==> config.mk <==
export PLATFORM = asap7
export DESIGN_NAME = matrix_read_arbiter
export DESIGN_NICKNAME = d
export VERILOG_FILES = /design/src/rtl/matrix_pkg.sv /design/src/rtl/matrix_read_arbiter_rr_arbiter.sv /design/src/rtl/matrix_read_arbiter.sv
export SDC_FILE = /design/constraint.sdc
export NUM_CORES = 1
export LEC_CHECK = 0
export BUFFER_PORTS_ARGS = -buffer_cell BUFx2_ASAP7_75t_R
export CORE_MARGIN = 2
export CORE_UTILIZATION = 34
export CORNER = TC
export DETAILED_ROUTE_END_ITERATION = 8
export PLACE_DENSITY = 0.88
export SLEW_MARGIN = 40
export SYNTH_ARGS = -nofsm -noshare
export SYNTH_HDL_FRONTEND = slang
export SYNTH_SLANG_ARGS = --single-unit
==> constraint.sdc <==
# times in ps, capacitances in fF
create_clock -name clk -period 530 [get_ports clk]
set_clock_uncertainty 15 [all_clocks]
set_input_delay 26.5 -clock clk [delete_from_list [all_inputs] [get_ports clk]]
set_output_delay 26.5 -clock clk [all_outputs]
set_load 2 [all_outputs]
==> src/rtl/matrix_pkg.sv <==
// Shared definitions for the matrix read-port sharing logic.
package matrix_pkg;

  localparam int MRA_NUM_REQ        = 4;
  localparam int MRA_ADDR_WIDTH     = 3;
  localparam int MRA_DATA_WIDTH     = 160;
  localparam int MRA_MEMORY_LATENCY = 2;

  // Successor of a requester index with explicit wrap, so N need not be a power of two.
  function automatic int rr_next(input int idx, input int n);
    return (idx >= n - 1) ? 0 : idx + 1;
  endfunction

endpackage

==> src/rtl/matrix_read_arbiter_rr_arbiter.sv <==
// Round-robin arbiter: one-hot grant searched from the pointer upward with
// wrap-around; the pointer moves past the winner when a grant is taken.
module rr_arbiter
  import matrix_pkg::*;
#(
  parameter int N = MRA_NUM_REQ
) (
  input  logic         clk,
  input  logic         rst,
  input  logic [N-1:0] req,
  input  logic         advance,
  output logic [N-1:0] grant
);

  localparam int PW = (N > 1) ? $clog2(N) : 1;

  logic [PW-1:0] ptr_q;
  logic [PW-1:0] ptr_d;
  logic          found;

  // Two-pass priority search: indices at/after the pointer first, then the ones before it.
  always_comb begin
    grant = '0;
    ptr_d = ptr_q;
    found = 1'b0;
    for (int i = 0; i < N; i++) begin
      if (!found && req[i] && (i >= int'(ptr_q))) begin
        found    = 1'b1;
        grant[i] = 1'b1;
        ptr_d    = PW'(rr_next(i, N));
      end
    end
    for (int i = 0; i < N; i++) begin
      if (!found && req[i] && (i < int'(ptr_q))) begin
        found    = 1'b1;
        grant[i] = 1'b1;
        ptr_d    = PW'(rr_next(i, N));
      end
    end
  end

  // Pointer register; holds when nothing is granted.
  always_ff @(posedge clk) begin
    if (!rst) begin
      ptr_q <= '0;
    end else if (advance && found) begin
      ptr_q <= ptr_d;
    end
  end

endmodule

==> src/rtl/matrix_read_arbiter.sv <==
// Shares one matrix read port between NUM_REQ requesters. Issued reads carry a
// one-hot requester tag through a MEMORY_LATENCY-deep shift register so that
// each memory response is steered back to the requester that asked for it.
module matrix_read_arbiter
  import matrix_pkg::*;
#(
  parameter int NUM_REQ        = MRA_NUM_REQ,
  parameter int ADDR_WIDTH     = MRA_ADDR_WIDTH,
  parameter int DATA_WIDTH     = MRA_DATA_WIDTH,
  parameter int MEMORY_LATENCY = MRA_MEMORY_LATENCY
) (
  input  logic                          clk,
  input  logic                          rst,
  input  logic [NUM_REQ-1:0]            req_valid,
  input  logic [NUM_REQ*ADDR_WIDTH-1:0] req_addr,
  output logic [NUM_REQ-1:0]            req_ready,
  output logic [ADDR_WIDTH-1:0]         mem_addr,
  output logic                          mem_addr_ready,
  input  logic                          mem_valid,
  input  logic [DATA_WIDTH-1:0]         mem_data,
  output logic [NUM_REQ-1:0]            resp_valid,
  output logic [DATA_WIDTH-1:0]         resp_data,
  output logic                          protocol_err
);

  typedef struct packed {
    logic               vld;
    logic [NUM_REQ-1:0] id;
  } tag_t;

  logic [NUM_REQ-1:0]    req_gated;
  logic [NUM_REQ-1:0]    grant;
  logic                  accept;
  logic [ADDR_WIDTH-1:0] sel_addr;

  logic [ADDR_WIDTH-1:0] mem_addr_q, mem_addr_d;
  logic                  mem_addr_ready_q, mem_addr_ready_d;
  logic [NUM_REQ-1:0]    issue_id_q, issue_id_d;

  tag_t                  tag_q [MEMORY_LATENCY];
  tag_t                  tag_d [MEMORY_LATENCY];
  tag_t                  tail;

  logic                  mismatch;
  logic                  protocol_err_q, protocol_err_d;

  // Requests are masked while in reset so no grant (and no pointer move) can occur then.
  assign req_gated = rst ? req_valid : '0;

  rr_arbiter #(
    .N(NUM_REQ)
  ) u_rr (
    .clk     (clk),
    .rst     (rst),
    .req     (req_gated),
    .advance (rst),
    .grant   (grant)
  );

  assign req_ready = grant;
  assign accept    = |grant;

  // Address mux driven by the one-hot grant.
  always_comb begin
    sel_addr = '0;
    for (int i = 0; i < NUM_REQ; i++) begin
      if (grant[i]) begin
        sel_addr = sel_addr | req_addr[i*ADDR_WIDTH +: ADDR_WIDTH];
      end
    end
  end

  // Issue stage next state: address holds between issues, the winner id rides along.
  always_comb begin
    mem_addr_d       = accept ? sel_addr : mem_addr_q;
    mem_addr_ready_d = accept;
    issue_id_d       = grant;
  end

  // Issue stage registers.
  always_ff @(posedge clk) begin
    if (!rst) begin
      mem_addr_q       <= '0;
      mem_addr_ready_q <= 1'b0;
      issue_id_q       <= '0;
    end else begin
      mem_addr_q       <= mem_addr_d;
      mem_addr_ready_q <= mem_addr_ready_d;
      issue_id_q       <= issue_id_d;
    end
  end

  assign mem_addr       = mem_addr_q;
  assign mem_addr_ready = mem_addr_ready_q;

  // Tag shift: stage 0 captures the read presented to the memory this cycle.
  always_comb begin
    tag_d[0].vld = mem_addr_ready_q;
    tag_d[0].id  = issue_id_q;
    for (int s = 1; s < MEMORY_LATENCY; s++) begin
      tag_d[s] = tag_q[s-1];
    end
  end

  // Tag pipeline registers; reset discards every in-flight read.
  always_ff @(posedge clk) begin
    for (int s = 0; s < MEMORY_LATENCY; s++) begin
      if (!rst) begin
        tag_q[s] <= '0;
      end else begin
        tag_q[s] <= tag_d[s];
      end
    end
  end

  // Tail stage lines up with mem_valid; a disagreement suppresses the response.
  always_comb begin
    tail           = tag_q[MEMORY_LATENCY-1];
    mismatch       = rst && (tail.vld != mem_valid);
    resp_valid     = (rst && tail.vld && mem_valid) ? tail.id : '0;
    resp_data      = rst ? mem_data : '0;
    protocol_err_d = protocol_err_q | mismatch;
  end

  // Sticky protocol error flag, cleared only by reset.
  always_ff @(posedge clk) begin
    if (!rst) begin
      protocol_err_q <= 1'b0;
    end else begin
      protocol_err_q <= protocol_err_d;
    end
  end

  assign protocol_err = protocol_err_q;

endmodule

==> run_results.csv, run 1 <==
group,metric,value,unit
final_layout,most-common-layout-cells,"BUFx2 (359), AND2x2 (164), DFFHQNx1 (21), NOR2x1 (13), INVx1 (11)",
synthesis,ys_seq_area_share,21.24,%
detailed_routing,totalWireLength,1.769,mm
clocking,numCtsBuffers,3,
pwr,seqPwrFrac,28.7,%
synthesis,synth_warnings,1,
pwr,leakagePower,53.59,nW
critical_path,path_cells,"AND2x2 > OAI22x1 > AND4x1 > BUFx2",
floorplanning,dieWidth,13.21,um
critical_path,path_delay_family,"simple AND/OR/NAND/NOR gates",
critical_path,arrival,272,ps
run_status,status,"finished clean",
synthesis,synth-seq-cells,21,
floorplanning,start_util,35.45,%
detailed_routing,drc,0,
timing,slew_viol_final,0,
worst_hold_path,hp-class,"primary input to flip-flop",
synthesis,avgSynthCellArea,0.1033,um2
clocking,cts.clk_slew.worst_paths,35,ps
timing,fin_crit,313.1,ps
floorplanning,fp.dieH,13.21,um
clocking,clockBufferDepth,2,
synthesis,synth_area,28.83,um2
pwr,power_frac_comb,55.8,%
critical_path,crit_type,"flip-flop to output port",
detailed_routing,wl_per_cell,2.590,um
critical_path,endpoint_kind,"output port",
timing,fmax,3194,MHz
global_route,grt_pass1_vias,3826,
pwr,ir_worst_vdd,1.168,mV
critical_path,crit_required,489,ps
detailed_routing,postRouteAntennaNets,0,
critical_path,max_stage_delay,87,ps
clocking,htreeDepth,1,
synthesis,synth_largest_area_cell,"AND2x2",
job,maxCapViolations,0,
final_layout,syn_to_final_growth,94.74,%
detailed_routing,drtPass1Iterations,4,
clocking,root_buffer,"BUFx2",
synthesis,synthCells,279,
detailed_routing,viasPerCell,5.593,
critical_path,crit_path_top_delay_cell,"DFFHQNx1",
critical_path,start_kind,"flip-flop",
timing,setup_violations,0,
synthesis,synthTopCellsByArea,"AND2x2 (50%), DFFHQNx1 (21%), BUFx2 (6.1%)",
clocking,cts_tree,"done",
detailed_routing,first_iter_violations,67,
floorplanning,num_rows,33,
critical_path,worstPathMaxFanout,9,
timing,fin_ws,216.9,ps
timing,hold_viol,0,
synthesis,synth.top_cell.area_share,49.77,%
critical_path,critPathBufInv,1,
detailed_routing,wl_m4,470,um
pwr,power,0.0001787,W
placed_design,finalWeightedCongestion,0.6241,
clocking,clock-sinks,21,
synthesis,synth_ff_type,"DFFHQNx1",
synthesis,yosysUniqueCellTypes,26,
placed_design,dp_hpwl,1.641,mm
final_layout,finalCoreUtilization,69.03,%
placed_design,place_worst_setup_slack,236.9,ps
pwr,powerDensity,3183,nW/um2
synthesis,syn_nets,458,
final_layout,mostFrequentLayoutCell,"BUFx2",
pwr,power_switching,0.00005761,W
clocking,clk_latency,46,ps
detailed_routing,num_vias,3820,
floorplanning,dieArea,174.4,um2
final_layout,fill_cells,419,
floorplanning,core,81.31,um2
timing,worstMarginPinSlew,108.8,ps
final_layout,antenna_cells,0,
timing,fin_crit_sh,59.08,%
global_route,gr-usage-all-layers,11.65,%
timing,slew_headroom,65.99,%
final_layout,fin_nets,797,
detailed_routing,wl_m2,475,um
pwr,power.share.clock,15.4,%
pwr,netSwitchingFraction,32.24,%
detailed_routing,dr_wl_m3,650,um
synthesis,async_flop_share,0,%
placed_design,numPortBuffers,351,
global_route,grt_start_max_net_pins,171,
global_route,grt_overflow,0,
timing,rsz0062_at_grt,"no",
floorplanning,ios,352,
final_layout,final_layout_size_suffix_gt1_share,87.84,%
global_route,grt_first_pass_wirelength,2.494,mm
timing,tns,0,ps
pwr,intPower,0.0001210,W
==> cells in the mapped netlist, drive strengths merged, types with 4 or more instances <==
cell type  count
AND2         164
NOR2          13
DFFHQN        21
AND3           4
OA21           8
NAND2          5
BUF           26
OR3            5
INV           11
==> cells by family (layout without fill, tap and decap cells) <==
family	after synthesis	count (layout)	synth area share [%]
xor gates and xnor gates	1	1	0.5564
and+or+nand+nor	196	196	59.99
buffers and inverters	37	375	8.548
AOI/OAI and AO/OA	24	24	9.661
DFF	21	21	21.24
==> worst min-delay path: stages <==
cell and delay [ps]:
BUFx2 15, AO22x1 19, OA21x2 23
==> per-layer routing <==
layer	up-vias	part of all wire (%)	GRT usage, %
M6	0	0	0
M3	481	37	19.79
M7	-	0	0
M1	1528	-	-
M4	159	27	15.20
M2	1650	27	17.46
M5	2	9.7	6.141
==> registers in the layout (all words and copies together) (netlist names) <==
name	cells
mem_addr	3
issue_id_q	4
protocol_err	1
u_rr.ptr_q	2
tag_q	10
mem_addr_ready	1
==> per-stage QoR <==
stage          instances  instance area (um2)  hold WS [ps]
2_1_floorplan        279                28.82         14.07
3_3_place_gp         671                54.51         33.81
3_5_place_dp         671                54.51         34.17
4_1_cts              680                55.30        0.3291
5_1_grt              683                56.13        0.1806
6_report             683                56.13         2.115
==> cell type report <==
class | instances | area (um2) | share of cell area (%)
sequential | 21 | 6.124 | 10.91
tap | 66 | 1.925 | 3.429
multi-input combinational | 221 | 20.24 | 36.05
clock buffer | 4 | 0.4228 | 0.7532
inverter | 11 | 0.4811 | 0.8571
timing repair buffer | 360 | 26.94 | 48.00
==> timing repair <==
action,in CTS,in global routing
gates resized for setup,0,0
hold buffers,5,1
setup buffers,0,0
endpoints found under the hold margin,4,1
==> final timing paths <==
kind                 startpoint           end  slack [ps]  cells past startpoint
setup / recovery  u_rr.ptr_q[0]  req_ready[1]         217                      4
hold / removal      req_addr[0]   mem_addr[0]           2                      3
setup reg to reg  u_rr.ptr_q[0]   mem_addr[0]         258                      5
hold reg to reg     tag_q[0][0]   tag_q[1][0]          30                      1
==> power groups by stage <==
stage / sequential, W / combinational (W) / clock, W
5_1_grt: 0.0000514 / 0.000104 / 0.0000294
2_1_floorplan: 0.0000527 / 0.0000507 / 0
3_5_place_dp: 0.0000533 / 0.0000982 / 0
3_3_place_gp: 0.0000533 / 0.0000971 / 0
4_1_cts: 0.0000513 / 0.0000990 / 0.0000281
6_report: 0.0000513 / 0.0000998 / 0.0000276
Power figures use the tool's default switching activity.
==> inputs of run 2 (changes only) <==
--- a/config.mk
+++ b/config.mk
@@ -7,10 +7,10 @@
 export LEC_CHECK = 0
 export BUFFER_PORTS_ARGS = -buffer_cell BUFx2_ASAP7_75t_R
 export CORE_MARGIN = 2
-export CORE_UTILIZATION = 34
+export CORE_UTILIZATION = 29
 export CORNER = TC
 export DETAILED_ROUTE_END_ITERATION = 8
-export PLACE_DENSITY = 0.88
+export PLACE_DENSITY = 0.8
 export SLEW_MARGIN = 40
 export SYNTH_ARGS = -nofsm -noshare
 export SYNTH_HDL_FRONTEND = slang
==> constraint.sdc (replaced) <==
# times in ps, capacitances in fF
create_clock -name clk -period 270 [get_ports clk]
set_clock_uncertainty 15 [all_clocks]
set_input_delay 13.5 -clock clk [delete_from_list [all_inputs] [get_ports clk]]
set_output_delay 13.5 -clock clk [all_outputs]
set_load 2 [all_outputs]
==> run_results.csv, run 2 (synthesis gave the netlist of run 1 again) <==
group,metric,value,unit
final_layout,largest_reg_flops,10,
global_route,grt_start_max_net_pins,106,
critical_path,endpoint,"req_ready[2]",
detailed_routing,drc,0,
critical_path,critPathBufInv,1,
placed_design,dp_cells,680,
floorplanning,fp.dieH,13.97,um
timing,fin_crit_sh,100.5,%
critical_path,startpoint,"u_rr.ptr_q[1]",
floorplanning,ios,352,
timing,rsz0062_at_grt,"yes",
timing,slew_headroom,51.79,%
final_layout,instances_no_fill,716,
critical_path,arrival,243,ps
floorplanning,dieArea,195.1,um2
timing,hold_viol,0,
critical_path,crit_type,"flip-flop to output port",
pwr,power,0.0003604,W
detailed_routing,first_iter_violations,70,
final_layout,mostFrequentLayoutCell,"BUFx2",
global_route,grt_first_pass_wirelength,2.478,mm
critical_path,reg2reg_depth,6,
clocking,root_buffer,"BUFx2",
pwr,ir_worst_vdd,2.213,mV
critical_path,crit_required,242,ps
final_layout,syn_to_final_growth,101.9,%
timing,fmax,3684,MHz
critical_path,worstPathMaxFanout,6,
global_route,gr-usage-all-layers,10.27,%
timing,setup_violations,1,
run_status,status,"finished, violations left",
clocking,htreeDepth,1,
critical_path,r2r_slack,2,ps
critical_path,path_depth,4,
global_route,grt_pass1_vias,3854,
detailed_routing,viasPerCell,5.391,
clocking,numCtsBuffers,3,
clocking,cts.clk_slew.worst_paths,36,ps
detailed_routing,wl_m4,459,um
final_layout,final_layout_size_suffix_gt1_share,88.82,%
global_route,grt_overflow,0,
detailed_routing,drtPass1Iterations,4,
critical_path,path_delay_family,"flip-flops",
detailed_routing,dr_wl_m3,633,um
clocking,cts_tree,"done",
critical_path,endpoint_kind,"output port",
final_layout,most-common-layout-cells,"BUFx2 (373), AND2x2 (164), DFFHQNx1 (21), NOR2x1 (13), BUFx3 (13)",
pwr,powerDensity,6191,nW/um2
pwr,leakagePower,56.03,nW
placed_design,dp_hpwl,1.625,mm
worst_hold_path,hp-class,"primary input to flip-flop",
placed_design,finalWeightedCongestion,0.6251,
final_layout,antenna_cells,0,
job,maxCapViolations,0,
placed_design,numPortBuffers,351,
critical_path,r2r-start,"u_rr.ptr_q[1]",
final_layout,top_register,"tag_q",
detailed_routing,totalWireLength,1.783,mm
floorplanning,dieWidth,13.97,um
critical_path,path_cells,"OA21x2 > OR4x1 > NAND2x2 > BUFx6f",
critical_path,max_stage_delay,76,ps
timing,fin_ws,-1.413,ps
detailed_routing,postRouteAntennaNets,0,
clocking,clock-sinks,21,
timing,fin_crit,271.4,ps
detailed_routing,num_vias,3860,
floorplanning,core,96.05,um2
critical_path,crit_path_top_delay_cell,"DFFHQNx1",
timing,slew_viol_final,0,
run_status,violations,"setup timing",
detailed_routing,wl_m2,458,um
floorplanning,start_util,30.01,%
final_layout,fin_nets,824,
clocking,clockBufferDepth,2,
critical_path,worstReg2RegEnd,"mem_addr[1]",
floorplanning,num_rows,36,
clocking,clk_latency,48,ps
timing,worstMarginPinSlew,154.3,ps
critical_path,start_kind,"flip-flop",
detailed_routing,wl_per_cell,2.490,um
[run 2: stage by stage]
step	util (%)	hold slack, ps	instance area [um2]	setup TNS [ps]	setup slack [ps]
3_3_place_gp	57.21	27.84	54.95	0	23.67
4_1_cts	59.91	0.3222	57.55	-3.047	-2.561
2_1_floorplan	-	1.072	28.82	0	20.11
3_5_place_dp	57.21	27.37	54.95	0	20.45
5_1_grt	60.60	-0.3298	58.20	-39.71	-11.17
6_report	60.60	4.525	58.20	-1.413	-1.413
[run 2: worst min path at each step]
stage                             from       endpoint  cells after the start
after CTS                          rst  u_rr.ptr_q[1]                      3
after global placement    req_valid[1]  issue_id_q[1]                      2
after global routing       req_addr[2]    mem_addr[2]                      4
final                      req_addr[2]    mem_addr[2]                      4
after detailed placement  req_valid[1]  issue_id_q[1]                      2
after floorplan           req_valid[3]  issue_id_q[3]                      1
[run 2: area by class of cell]
type	count	area (um2)
clock buffers	4	0.4228
fillers	510	37.85
inverters	11	0.4957
multi-input cells	221	20.37
flip-flops and latches	21	6.124
well taps	72	2.100
repair buffers	387	28.69
[run 2: routing by layer]
layer,track usage (%),part of all wire (%)
M2,15.10,26
M3,16.98,36
M4,13.10,26
M5,6.663,13
M6,0,0
M7,0,0
[run 2: power breakdown]
part	leakage, nW	total [W]	switching, W	internal, W
Sequential	4.72	0.000100	0.00000284	0.0000974
Combinational	50.8	0.000204	0.0000850	0.000119
Clock	0.512	0.0000557	0.0000287	0.0000270
Total	56.0	0.000360	0.000117	0.000244
[run 2: worst register-to-register path, stage delays in order (launching register included)]
cell	delay, ps
DFFHQNx1	76
OA21x2	33
OR4x1	48
NAND2x2	19
BUFx3	22
AO221x1	28
OA21x2	21
[run 2: timing repair]
action,in CTS,in global routing
pin swaps,4,8
setup endpoints to repair,4,7
hold buffers,22,2
endpoints found under the hold margin,11,2
setup buffers,4,4
gates resized for setup,6,6
==> inputs of run 3 (changes only) <==
--- a/config.mk
+++ b/config.mk
@@ -5,7 +5,7 @@
 export SDC_FILE = /design/constraint.sdc
 export NUM_CORES = 1
 export LEC_CHECK = 0
-export BUFFER_PORTS_ARGS = -buffer_cell BUFx2_ASAP7_75t_R
+export BUFFER_PORTS_ARGS = -buffer_cell BUFx3_ASAP7_75t_R
 export CORE_MARGIN = 2
 export CORE_UTILIZATION = 29
 export CORNER = TC
==> constraint.sdc (replaced) <==
# times in ps, capacitances in fF
create_clock -name clk -period 270 [get_ports clk]
set_clock_uncertainty 15 [all_clocks]
set_input_delay 13.5 -clock clk [delete_from_list [all_inputs] [get_ports clk]]
set_output_delay 13.5 -clock clk [all_outputs]
set_load 0.5 [all_outputs]
==> run_results.csv, run 3 (synthesis gave the netlist of run 1 again) <==
group,metric,value,unit
run_status,status,"finished, violations left",
run_status,violations,"setup timing",
timing,setup_violations,2,
global_route,grt_use_m3,17.17,%
final_layout,final_layout_size_suffix_gt1_share,88.54,%
timing,fin_ws,-1.699,ps
final_layout,fin_nets,817,
global_route,use_m2,15.28,%
final_layout,mostFrequentLayoutCell,"BUFx3",
pwr,powerDensity,5813,nW/um2
global_route,grt_first_pass_wirelength,2.539,mm
global_route,grt_overflow,0,
placed_design,place_worst_setup_slack,17.96,ps
floorplanning,dieWidth,13.97,um
critical_path,r2r-start,"u_rr.ptr_q[1]",
worst_hold_path,hp-class,"primary input to flip-flop",
critical_path,worstReg2RegEnd,"mem_addr[2]",
placed_design,finalWeightedCongestion,0.6209,
timing,rsz0062_at_grt,"yes",
floorplanning,fp.dieH,13.97,um
pwr,power,0.0003626,W
timing,slew_headroom,43.17,%
critical_path,start_kind,"flip-flop",
pwr,leakagePower,67.90,nW
clocking,cts_tree,"done",
critical_path,worstPathMaxFanout,6,
floorplanning,core,96.05,um2
detailed_routing,first_iter_violations,80,
detailed_routing,wl_per_cell,2.597,um
final_layout,syn_to_final_growth,116.4,%
global_route,top_usage_layer,"M3",
floorplanning,num_rows,36,
detailed_routing,drtPass1Iterations,2,
clocking,numCtsBuffers,3,
placed_design,dp_hpwl,1.690,mm
detailed_routing,dr_wl_m3,637,um
critical_path,crit_type,"flip-flop to output port",
final_layout,most-common-layout-cells,"BUFx3 (358), AND2x2 (164), BUFx2 (24), DFFHQNx1 (21), NOR2x1 (13)",
timing,slew_viol_final,0,
final_layout,largest_reg_flops,10,
clocking,root_buffer,"BUFx2",
clocking,clock-sinks,21,
clocking,clockBufferDepth,2,
timing,fin_crit,271.7,ps
critical_path,crit_required,242,ps
timing,whs,3.051,ps
timing,fin_crit_sh,100.6,%
timing,worstMarginPinSlew,181.8,ps
timing,hold_viol,0,
worst_hold_path,hp-start,"req_valid[2]",
detailed_routing,totalWireLength,1.841,mm
clocking,htreeDepth,1,
detailed_routing,viasPerCell,5.420,
detailed_routing,drc,0,
global_route,grtUsagem4,14.09,%
global_route,grt_pass1_vias,3744,
final_layout,top_register,"tag_q",
critical_path,reg2reg_depth,6,
worst_hold_path,hold_path_depth,4,
detailed_routing,num_vias,3843,
clocking,clk_latency,46,ps
floorplanning,dieArea,195.1,um2
global_route,grt_start_max_net_pins,120,
timing,fmax,3681,MHz
global_route,gr-usage-all-layers,10.72,%
placed_design,numPortBuffers,351,
final_layout,antenna_cells,0,
job,maxCapViolations,0,
floorplanning,ios,352,
placed_design,dp_cells,680,
worst_hold_path,min_to,"issue_id_q[0]",
critical_path,r2r_slack,4,ps
clocking,cts.clk_slew.worst_paths,35,ps
critical_path,arrival,243,ps
pwr,ir_worst_vdd,2.782,mV
timing,tns,-1.703,ps
detailed_routing,wl_m2,455,um
detailed_routing,wl_m4,482,um
detailed_routing,postRouteAntennaNets,0,
floorplanning,start_util,30.01,%
final_layout,instances_no_fill,709,
critical_path,endpoint_kind,"output port",
## run 3: how the worst max path moves through the flow
stage                       start      endpoint  slack (ps)  depth (start not counted)
floorplan           u_rr.ptr_q[0]   mem_addr[0]          25                          7
global placement    u_rr.ptr_q[1]   mem_addr[2]          23                          5
detailed placement  u_rr.ptr_q[1]   mem_addr[1]          18                          5
CTS                 u_rr.ptr_q[1]  req_ready[1]         0.4                          4
global route        u_rr.ptr_q[1]  req_ready[1]          -7                          4
finish              u_rr.ptr_q[1]  req_ready[1]          -2                          4
## run 3: worst max-delay path: stages, from the launching register on
cell	delay [ps]
DFFHQNx1	75
INVx1	27
OAI22x1	23
AND4x2	48
BUFx3	23
## run 3: stage by stage
step | instance area [um2] | utilization [%]
after global placement | 60.06 | 62.52
after global routing | 62.39 | 64.95
final | 62.39 | 64.95
after detailed placement | 60.06 | 62.52
after floorplan | 28.82 | -
after CTS | 62.29 | 64.85
## run 3: power breakdown
| group | leakage [nW] | total (W) | internal (W) | switching [W] |
|---|---|---|---|---|
| clock | 0.512 | 0.0000546 | 0.0000270 | 0.0000276 |
| combinational | 62.7 | 0.000208 | 0.000145 | 0.0000626 |
| sequential | 4.72 | 0.000100 | 0.0000974 | 0.00000277 |
| total | 67.9 | 0.000363 | 0.000270 | 0.0000930 |
## run 3: final cells by class
type | count | area, um2
multi-input combinational | 221 | 20.27
inverter | 11 | 0.4811
tap | 72 | 2.100
clock buffer | 4 | 0.4228
timing repair buffer | 380 | 32.99
fill | 525 | 33.67
sequential | 21 | 6.124
## run 3: layer usage
metal | vias up | part of all wire, %
M1 | 1568 | -
M2 | 1591 | 25
M3 | 478 | 35
M4 | 206 | 26
M5 | 0 | 14
M6 | 0 | 0
M7 | - | 0
## run 3: repair_timing
item                                    4_1_cts  5_1_grt
resized for setup                             1        1
setup buffers                                 3        1
endpoints found under the setup margin        2        6
hold endpoints to repair                     10        0
hold buffers                                 21        0
pin swaps                                     2        1
